File: src/rtl/periph_decode_arb.sv
// Arbitrates IFU/LSU requests onto one shared peripheral address decoder and
// returns a held, fault-checked select vector. Optional: PERIPH_ARB_OVERLAP_CHECK_EN.
module periph_decode_arb #(
  parameter int PA_BITS  = 56,
  parameter int NREGIONS = 8
) (
  input  logic                clk,
  input  logic                reset,
  input  logic                IFUReq,
  input  logic [PA_BITS-1:0]  IFUAdr,
  input  logic [1:0]          IFUSize,
  output logic                IFUGnt,
  input  logic                LSUReq,
  input  logic [PA_BITS-1:0]  LSUAdr,
  input  logic [1:0]          LSUSize,
  input  logic                LSUWrite,
  output logic                LSUGnt,
  output logic [PA_BITS-1:0]  DecAdr,
  output logic [1:0]          DecSize,
  output logic                DecWrite,
  input  logic [NREGIONS-1:0] DecSel,
  output logic                RspValid,
  output logic                RspOwner,
  output logic [NREGIONS-1:0] RspSel,
  output logic                RspFault,
  input  logic                RspReady
);

  localparam logic [1:0] IDLE   = 2'd0;
  localparam logic [1:0] DECODE = 2'd1;
  localparam logic [1:0] RESP   = 2'd2;

  logic [1:0] state;
  logic [1:0] starve_cnt;
  logic       lat_owner;
  logic       lsu_win;
  logic       ifu_win;
  logic       sel_none;
  logic       sel_multi;
  logic       fault_now;

  // LSU normally wins; after two contested LSU wins in a row the IFU gets a turn.
  always_comb begin
    lsu_win = 1'b0;
    ifu_win = 1'b0;
    if (state == IDLE && !reset) begin
      lsu_win = LSUReq && !(IFUReq && (starve_cnt == 2'd2));
      ifu_win = IFUReq && !lsu_win;
    end
  end

  assign IFUGnt   = ifu_win;
  assign LSUGnt   = lsu_win;
  assign RspValid = (state == RESP);

  always_comb begin
    sel_none = (DecSel == '0);
`ifdef PERIPH_ARB_OVERLAP_CHECK_EN
    sel_multi = ((DecSel & (DecSel - NREGIONS'(1))) != '0);
`else
    sel_multi = 1'b0;
`endif
    fault_now = sel_none | sel_multi;
  end

  always_ff @(posedge clk) begin
    if (reset) begin
      state      <= IDLE;
      starve_cnt <= 2'd0;
      lat_owner  <= 1'b0;
      DecAdr     <= '0;
      DecSize    <= 2'd0;
      DecWrite   <= 1'b0;
      RspOwner   <= 1'b0;
      RspSel     <= '0;
      RspFault   <= 1'b0;
    end else begin
      case (state)
        IDLE: begin
          if (lsu_win) begin
            DecAdr    <= LSUAdr;
            DecSize   <= LSUSize;
            DecWrite  <= LSUWrite;
            lat_owner <= 1'b1;
            if (IFUReq && (starve_cnt != 2'd2))
              starve_cnt <= starve_cnt + 2'd1;
            state <= DECODE;
          end else if (ifu_win) begin
            DecAdr     <= IFUAdr;
            DecSize    <= IFUSize;
            DecWrite   <= 1'b0;
            lat_owner  <= 1'b0;
            starve_cnt <= 2'd0;
            state      <= DECODE;
          end
        end
        DECODE: begin
          RspOwner <= lat_owner;
          RspSel   <= fault_now ? '0 : DecSel;
          RspFault <= fault_now;
          state    <= RESP;
        end
        RESP: begin
          if (RspReady)
            state <= IDLE;
        end
        default: state <= IDLE;
      endcase
    end
  end

endmodule

File: config.mk
export PLATFORM = asap7
export DESIGN_NAME = periph_decode_arb
export DESIGN_NICKNAME = d
export VERILOG_FILES = /design/src/rtl/periph_decode_arb.sv
export SDC_FILE = /design/constraint.sdc
export NUM_CORES = 1
export LEC_CHECK = 0
export ABC_AREA = 1
export BUFFER_PORTS_ARGS = -buffer_cell BUFx2_ASAP7_75t_R
export CORE_UTILIZATION = 53
export CORNER = BC
export DETAILED_ROUTE_END_ITERATION = 8
export MAX_ROUTING_LAYER = M5
export PLACE_DENSITY = 0.86
export SETUP_SLACK_MARGIN = 5.0
export SLEW_MARGIN = 25
export SYNTH_ARGS = -nofsm -noshare
export SYNTH_HDL_FRONTEND = slang
export SYNTH_SLANG_ARGS = --single-unit
File: constraint.sdc
# times in ps, capacitances in fF
create_clock -name clk -period 400 [get_ports clk]
set_input_delay 80 -clock clk [delete_from_list [all_inputs] [get_ports clk]]
set_output_delay 80 -clock clk [all_outputs]
set_load 0.5 [all_outputs]
# Yosys cells after proc, flatten, opt, wreduce, memory -nomap -nowiden
# Index checks and enable logic that the tools add are counted.
# W data, S select, Z words.
word_totals:
  reg_bits: 74
  input_bits: 130
  out_inout_bits: 72
  elab_cells: 48
classes:
  n_addsub: 1
  eq_ne: 7
  n_mux: 17
  reduce_logical: 14
op_table:
  columns: ["operator", "count"]
  rows:
  - ["$mux W56", 2]
  - ["$mux W2", 8]
  - ["$logic_not A8 Y1", 1]
  - ["$mux W8", 1]
  - ["$pmux W2 S3", 1]
  - ["$logic_and A1 B1 Y1", 5]
  - ["$mux W1", 5]
  - ["$eq A2 B2 Y1 const B", 2]
  - ["$ne A2 B1 Y1 const B", 2]
  - ["$reduce_and A2 Y1", 2]
  - ["$logic_not A1 Y1", 3]
  - ["$ne A3 B3 Y1 const B", 1]
  - ["$reduce_and A3 Y1", 1]
  - ["$add A2 B1 Y2 const B", 1]
  - ["$eq A2 B1 Y1 const B", 1]
  - ["$logic_not A2 Y1", 1]
  - ["$ne A2 B2 Y1 const B", 1]
  - ["$reduce_bool A2 Y1", 1]

# Depth between registers and ports, before layout
# Gate-level depths: netlist (run 1).
depth:
  word_depth: 10
  mapped_depth: 9

# Least setup slack after synthesis (run 1)
# Ideal clock, no wire load.
synth_path:
  path_type: "input to output"
  from: "input port reset"
  to: "output port LSUGnt"
  arrival_ps: 177.0
  slack_ps: 143.0
  path_stages: 5
  cell_sequence: "BUFx4f > INVx4 > NAND3x2 > NOR2x2 > BUFx12f"
synth_via:
  elab_chain_len: 3
synth_rtl:
  columns: ["item", "line_no", "source"]
  rows:
  - ["start, declared", "8", "input logic reset,"]
  - ["$logic_not A1 Y1", "46", "if (state == IDLE && !reset) begin"]
  - ["$logic_and A1 B1 Y1", "46", null]
  - ["$mux W1", "46", null]
  - ["end, declared", "17", "output logic LSUGnt,"]
# No other way between the ends.

# Worst setup path after layout (run 1)
layout_path:
  from: "register starve_cnt[1]"
  to: "output port IFUGnt"
layout_via:
  elab_chain_len: 7
layout_rtl:
  columns: ["item", "line_no", "source"]
  rows:
  - ["start, declared", "34", "logic [1:0] starve_cnt;"]
  - ["start signal, assigned", "86", "starve_cnt <= starve_cnt + 2'd1;"]
  - ["$eq A2 B2 Y1", "47", "lsu_win = LSUReq && !(IFUReq && (starve_cnt == 2'd2));"]
  - ["$logic_and A1 B1 Y1", "47", null]
  - ["$logic_not A1 Y1", "47", null]
  - ["$logic_and A1 B1 Y1", "47", null]
  - ["$logic_not A1 Y1", "48", "ifu_win = IFUReq && !lsu_win;"]
  - ["$logic_and A1 B1 Y1", "48", null]
  - ["$mux W1", "46", null]
  - ["end, declared", "12", "output logic IFUGnt,"]
# No other way between the ends.

==> results of run 1 <==
==> placed cells by master, fill, tap and decap left out, types with 6 or more instances in the layout <==
cell      synthesis  layout
AO21x1            6       6
AOI21x1          60      60
BUFx2            33     202
BUFx3             3       6
BUFx4             0       9
BUFx6f            5       6
DFFHQNx1         74      74
INVx1           134     134
NAND2x1          60      60
NAND3x1          58      58
NOR2x1           65      65
NOR2x2           59      59
NOR3x1           59      59
OA21x2           18      18
==> power by group <==
part	switching [uW]	total, uW	internal [uW]
sequential	8.27	319	311
clock	102	256	153
combinational	157	259	102
total	267	834	566
==> logic make-up after synthesis <==
logic type,after synthesis,synth area share
and+or+nand+nor,309,0.480
DFF,74,0.264
buffers and inverters,185,0.137
AOI/OAI and AO/OA,87,0.119
==> worst max-delay path: stages, from the launching register on <==
cell and delay (ps):
DFFHQNx1 39, INVx1 12, NAND2x1 8, OAI21x1 17, BUFx6f 53, AND2x2 28, BUFx2 13
==> per-stage QoR <==
step | total power [uW] | setup slack [ps] | utilization | instances
final | 834 | 96.9 | 0.650 | 925
after global routing | 858 | 87.1 | 0.650 | 925
after CTS | 838 | 94.0 | 0.650 | 925
after detailed placement | 590 | 100 | 0.634 | 909
after global placement | 588 | 101 | 0.634 | 909
after floorplan | 532 | 143 | - | 655
==> routing by layer <==
metal / routed length (um) / up-vias
M3: 723 / 341
M4: 161 / 121
M6: 0 / 0
M5: 119 / 0
M1: - / 2344
M7: 0 / -
M2: 604 / 2853
==> worst paths after layout <==
kind                                    to  slack [ps]  depth (start not counted)
worst max-delay path                IFUGnt          97                          6
worst min register to register    RspOwner          38                          1
worst min-delay path              RspOwner          38                          1
worst max register to register  DecAdr[14]         150                          7
==> final cells by class <==
| type | count | share of cell area |
|---|---|---|
| flip-flops and latches | 74 | 0.221 |
| clock inverters | 1 | 0.000746 |
| repair buffers | 213 | 0.164 |
| clock buffers | 15 | 0.0239 |
| well taps | 90 | 0.0269 |
| multi-input cells | 396 | 0.502 |
| inverters | 136 | 0.0615 |
==> flip-flops by register name (all words and copies together), names as in the netlist <==
register    cells
RspSel          8
RspFault        1
DecWrite        1
starve_cnt      2
RspOwner        1
lat_owner       1
DecSize         2
state           2
DecAdr         56
==> flow_summary.toml, run 1 <==
[worst_hold_path]
worstHoldPathType = "flip-flop to flip-flop"
holdCritStartpoint = "RspOwner"

[timing]
fin_setup_tns_ps = 0
report.final.slew_viol_count = 0
slew_headroom = 0.327
fin_crit_ps = 303
hold_viol = 0
setup_viol = 0
tightest_slew_ps = 215
rsz0062_at_grt = "no"
finClkSkew_ps = 2.32
clock.fmax_ghz = 3.30
finalCritPeriodShare = 0.758
holdWs_ps = 37.6

[clocking]
clock-root-buffer = "BUFx4"
clock_sinks = 74
path_clk_slew_ps = 18
clk_latency_ps = 46
cts_buffers = 9
cts.path.max_buffers = 2
ctsResizeCount = 0
cts_setup_buffers = 0
cts_max_level = 3
ctsHoldBuffers = 0
cts_tree = "done"

[grt]
grt_use_m2 = 0.206
grt_pass1_wl_um = 2610
grt_usage = 0.125
gr-total-overflow = 0
use_m4 = 0.0364
grt_pass1_vias = 5565
grt_max_degree = 62
top_usage_layer = "M2"
use_m3 = 0.183

[drt]
drc_errors = 0
drtAntennaViolNets = 0
first_pass_iters = 3
num_vias = 5659
wl_um = 1610
post_drt_wl_per_cell_um = 1.74
initialDrtViolationCount = 92
routed_via_density = 6.12

[yosys]
syn_area_um2 = 81.8
syn_area_per_cell_um2 = 0.125
synthDistinctLibCells = 25
yosysMostFrequentCell = "INVx1"
synth_warnings = 1
syn-instance-count = 655
synthTopCellsByArea = "DFFHQNx1, NOR3x1, NAND3x1"
synth_ff_type = "DFFHQNx1"
async_reset_ff_frac = 0
ys_ff_latch = 74
synthTopCellsByCount = "INVx1, DFFHQNx1, NOR2x1"
synth_top_area_frac = 0.264
yosysSeqAreaShare = 0.264
synth_nets = 785
yosys.area.top_type = "DFFHQNx1"

[place]
port_buffers = 201
place.gp.congestion = 0.602
placed_area_um2 = 95.3
hpwlAfterDp_um = 1220

[worst_setup_path]
end_kind = "output port"
crit_type = "flip-flop to output port"
timing.rr.start = "state[1]"
cp-start-kind = "flip-flop"
crit_fanout = 61
startpoint = "starve_cnt[1]"
cp.arrival_ps = 223
cp.required_ps = 320

[die]
start_util = 0.545
placementRows = 45
core_um2 = 150
die_h_um = 14.4
pin_count = 202
fp.dieArea_um2 = 208
die_w_um = 14.4

[pwr]
ir_drop_v = 0.00327
powerDensity_nw_per_um2 = 8530
p_leak_uw = 0.0559

[finish]
ff_latch_area_um2 = 21.6
drive_gt1_frac = 0.374
fillers = 784
syn2layout_area_growth_pct = 19.4
multi_input_area_um2 = 49.0
final_nets = 960
design_area_um2 = 97.7
diodes = 0

[flow_run]
drv_cap = 0

[run_status]
outcome = "finished clean"
Power figures use the tool's default switching activity.
==> run 2, diff against run 1 <==
- ABC_AREA: 1 -> 0
- CORE_UTILIZATION: 53 -> 44
- PLACE_DENSITY: 0.86 -> 0.81
- clock period: 400 -> 260 ps (I/O delays scaled with it)
==> run 2 against run 1 <==
  * Clock power up 43%
  * Combinational power up 3%
  * Count of clock-buffer cells in the layout down 2
  * Via count down 14%
  * Sequential share of layout area up 7.2 points
  * Cell area down 25%
  * Flip-flop and latch count unchanged
  * Setup slack worse by 60 ps
  * Critical path type unchanged
  * Largest power group unchanged
==> flow_summary.toml, run 2 <==
[die]
die_h_um = 13.3
pin_count = 202
die_w_um = 13.3
fp.dieArea_um2 = 178
start_util = 0.453
core_um2 = 125
placementRows = 41

[pwr]
p_clk_frac = 0.319
ir_drop_v = 0.00953
p_seq_frac = 0.449
p_switching_uw = 322
p_comb_frac = 0.232
powerDensity_nw_per_um2 = 15600
p_leak_uw = 0.0346
internal_power_uw = 825
power.share.switching = 0.281

[finish]
final_nets = 780
final_common_cell = "BUFx2"
ff_latch_area_um2 = 21.6
top_regs = "DecAdr (56), RspSel (8)"
mostFrequentLayoutCells = "BUFx2, INVx1, DFFHQNx1, AO32x1, AOI221x1"
drive_gt1_frac = 0.373
final_core_util = 0.589
diodes = 0
syn2layout_area_growth_pct = 30.2
final_cells = 737
multi_input_area_um2 = 23.2
largest_reg_flops = 56
top_register = "DecAdr"
fillers = 644

[timing]
report.final.slew_viol_count = 0
slew_headroom = 0.487
holdWs_ps = 24.0
rsz0062_at_grt = "no"
setup_viol = 0
finalCritPeriodShare = 0.859
finClkSkew_ps = 2.21
fin_setup_tns_ps = 0
tightest_slew_ps = 164
hold_viol = 0
clock.fmax_ghz = 4.48
fin_crit_ps = 223

[worst_setup_path]
cp.required_ps = 208
crit_type = "flip-flop to output port"
crit_chain = "AND3x4 -> NAND2x1 -> NOR2x1 -> BUFx2"
cp.arrival_ps = 171
critical-path-max-stage-delay_ps = 41
end_kind = "output port"
r2r_slack_ps = 62
cp_slowest_cell = "DFFHQNx1"
crit_fanout = 21
cp-start-kind = "flip-flop"

[yosys]
syn_area_um2 = 56.5
async_reset_ff_frac = 0
synthDistinctLibCells = 23
syn-instance-count = 469
synth_warnings = 1
synthTopCellsByCount = "INVx1, DFFHQNx1, AO32x1"
yosysMostFrequentCell = "INVx1"
synthTopCellsByArea = "DFFHQNx1, AOI221x1, INVx1"
ys_ff_latch = 74
synth_nets = 599
yosys.area.top_type = "DFFHQNx1"
syn_area_per_cell_um2 = 0.121
synth_top_area_frac = 0.382
synth_ff_type = "DFFHQNx1"
yosysSeqAreaShare = 0.382

[clocking]
cts_buffers = 9
cts_max_level = 3
cts.path.max_buffers = 2
path_clk_slew_ps = 18
clock-root-buffer = "BUFx4"
clock_sinks = 74
ctsResizeCount = 0
clk_latency_ps = 46
cts_setup_buffers = 0
ctsHoldBuffers = 0
cts_tree = "done"

[grt]
grt_max_degree = 62
grt_usage = 0.122
gr-total-overflow = 0
grt_pass1_vias = 4801
grt_pass1_wl_um = 2210

[run_status]
outcome = "finished clean"

[drt]
routed_via_density = 6.60
first_pass_iters = 4
initialDrtViolationCount = 59
wl_um = 1370
num_vias = 4866
drc_errors = 0
drtAntennaViolNets = 0
post_drt_wl_per_cell_um = 1.85

[worst_hold_path]
worstHoldPathType = "primary input to flip-flop"

[place]
dp_cells = 721
place.gp.congestion = 0.580
port_buffers = 201
hpwlAfterDp_um = 1050

[flow_run]
drv_cap = 0
[run 2: changes by cell type after synthesis, sizes merged, moves of 6 or more]
cell | previous run | this run
NAND3 | 59 | 0
NAND2 | 61 | 3
OA211 | 0 | 10
OA21 | 18 | 1
BUF | 49 | 43
NOR2 | 124 | 4
AOI221 | 0 | 58
AO32 | 0 | 60
NOR3 | 59 | 0
INV | 136 | 193
AOI21 | 60 | 2
[run 2: critical path, delay by kind of cell (launching register included)]
| family | cells | cell delay (ps) |
|---|---|---|
| buffers and inverters | 1 | 14 |
| flip-flops | 1 | 41 |
| AND/OR/NAND/NOR | 3 | 67 |
[run 2: kinds of logic after synthesis]
family          synth area share
compound gates             0.385
flops                      0.382
simple gates              0.0253
buf+inv                    0.208
[run 2: final timing paths]
kind	startpoint	endpoint	cells after the start
setup / recovery	state[0]	IFUGnt	4
hold / removal	RspReady	state[1]	3
setup reg to reg	starve_cnt[0]	DecAdr[10]	5
hold reg to reg	DecAdr[3]	DecAdr[3]	1
[run 2: layout make-up]
cell class / count / area share
clock buffers: 13 / 0.0263
clock inverters: 3 / 0.00396
inverters: 193 / 0.115
multi-input cells: 159 / 0.315
flip-flops and latches: 74 / 0.293
well taps: 82 / 0.0325
repair buffers: 213 / 0.214
[run 2: per-layer routing]
metal  wire [um]  global-route usage  up-vias
M7             0                   -        -
M6             0                   -        0
M5            81              0.0378        0
M4           153              0.0389      112
M3           597               0.173      365
M2           533               0.211     2449
M1             -                   -     1940
[run 2: per-stage QoR]
stage | cell area [um^2] | power [uW] | worst slack [ps]
final | 73.6 | 1150 | 36.7
after global routing | 73.6 | 1180 | 28.2
after CTS | 73.6 | 1150 | 36.5
after detailed placement | 71.4 | 796 | 36.4
after global placement | 71.4 | 792 | 39.5
after floorplan | 56.5 | 695 | 66.1
[run 2: power groups by stage]
stage	combinational [uW]	sequential [uW]	clock (uW)
2_1_floorplan	168	527	0
3_3_place_gp	262	529	0
3_5_place_dp	267	529	0
4_1_cts	268	515	369
5_1_grt	282	516	381
6_report	266	514	366
==> run 3, diff against run 2 <==
==> constraint.sdc (replaced) <==
# times in ps, capacitances in fF
create_clock -name clk -period 260 [get_ports clk]
set_input_delay 65 -clock clk [delete_from_list [all_inputs] [get_ports clk]]
set_output_delay 65 -clock clk [all_outputs]
set_load 0.5 [all_outputs]
==> run 3 against run 2 <==
  * Core utilization about the same
  * Highest routed layer unchanged
  * First-iteration DRC count increased by 36%
  * Global-route usage decreased by 0.46 points
  * Wire length decreased by 2.1%
  * Combinational power about the same
  * Largest power group unchanged
  * Critical path depth increased by 1
==> flow_summary.toml, run 3 (same netlist as run 2, synthesis figures left out) <==
[place]
placed_area_um2 = 71.3
port_buffers = 201
place.gp.congestion = 0.575
hpwlAfterDp_um = 1000

[clocking]
clk_latency_ps = 47
cts.path.max_buffers = 2
cts_tree = "done"
cts_buffers = 9
cts_setup_buffers = 0
clock_sinks = 74
ctsResizeCount = 0
ctsHoldBuffers = 0
clock-root-buffer = "BUFx4"
path_clk_slew_ps = 19
cts_max_level = 3

[grt]
grt_pass1_wl_um = 2140
gr-total-overflow = 0
grt_usage = 0.117
grt_max_degree = 64
grt_pass1_vias = 4780

[drt]
first_pass_iters = 2
drc_errors = 0
drt-m2-wl_um = 525
initialDrtViolationCount = 80
drtAntennaViolNets = 0
routed-wl-m3_um = 571
num_vias = 4827
routed_via_density = 6.57
post_drt_wl_per_cell_um = 1.82
dr_wl_m4_um = 152
wl_um = 1340

[worst_setup_path]
cp-start-kind = "flip-flop"
reg2reg_depth = 5
crit_type = "flip-flop to output port"
end_kind = "output port"
cp.arrival_ps = 182
cp.required_ps = 195
crit_fanout = 15

[timing]
report.final.slew_viol_count = 0
fin_crit_ps = 247
hold_viol = 0
rsz0062_at_grt = "no"
finClkSkew_ps = 3.13
slew_headroom = 0.417
clock.fmax_ghz = 4.05
tightest_slew_ps = 187
finalCritPeriodShare = 0.951
setup_viol = 0
fin_setup_tns_ps = 0

[finish]
drive_gt1_frac = 0.371
ff_latch_area_um2 = 21.6
top_register = "DecAdr"
diodes = 0
largest_reg_flops = 56
fillers = 601
design_area_um2 = 73.5
final_nets = 778
final_common_cell = "BUFx2"
syn2layout_area_growth_pct = 30.1
top_regs = "DecAdr (56), RspSel (8)"
multi_input_area_um2 = 23.2
mostFrequentLayoutCells = "BUFx2, INVx1, DFFHQNx1, AO32x1, AOI221x1"

[run_status]
outcome = "finished clean"

[die]
placementRows = 41
pin_count = 202
start_util = 0.453
die_h_um = 13.3
die_w_um = 13.3
fp.dieArea_um2 = 178
core_um2 = 125

[worst_hold_path]
worstHoldPathType = "primary input to flip-flop"
hold_depth = 3

[flow_run]
drv_cap = 0

[pwr]
finalPower_uw = 1150
powerDensity_nw_per_um2 = 15600
p_leak_uw = 0.0346
ir_drop_v = 0.00828
## run 3: cell types whose count changed in the layout (fill, tap and decap cells not counted), sizes merged
cell  previous run  this run
BUF            226       224
## run 3: through the flow
stage          hold WS, ps  instances  utilization  setup WS, ps
6_report              34.5        735        0.589          12.8
5_1_grt               33.4        735        0.589          7.54
4_1_cts               34.0        735        0.589          13.8
3_5_place_dp          39.9        719        0.571          26.1
3_3_place_gp          39.3        719        0.571          28.4
2_1_floorplan         37.9        469            -          40.1
## run 3: final cells by class
cell class | instances | share of cell area
clock inverters | 3 | 0.00397
inverters | 193 | 0.115
flip-flops and latches | 74 | 0.293
well taps | 82 | 0.0325
repair buffers | 211 | 0.214
clock buffers | 13 | 0.0264
multi-input cells | 159 | 0.315
## run 3: path summary, 6_finish.rpt
check | from | slack [ps] | endpoint
min | RspReady | 35 | state[1]
max | starve_cnt[0] | 13 | LSUGnt
max reg2reg | starve_cnt[0] | 66 | DecAdr[28]
min reg2reg | DecAdr[9] | 40 | DecAdr[9]
## run 3: report_power, final
| group | total [uW] | switching, uW | leakage, uW | internal, uW |
|---|---|---|---|---|
| clock network | 367 | 164 | 0.00191 | 203 |
| registers | 514 | 26.8 | 0.0120 | 487 |
| logic | 266 | 131 | 0.0207 | 134 |
## run 3: metal layers
metal  up-vias  part of all wire  global-route usage
M1        1936                 -                   -
M2        2414              0.39               0.200
M3         364              0.43               0.166
M4         113              0.11              0.0392
M5           0             0.064              0.0392
M6           0                 0                   -
M7           -                 0                   -
## run 3: worst max-delay path, stage by stage (launching register included)
cell and delay, ps:
DFFHQNx1 45, INVx1 18, OA31x2 39, NAND2x1 12, INVx1 7, BUFx2 13
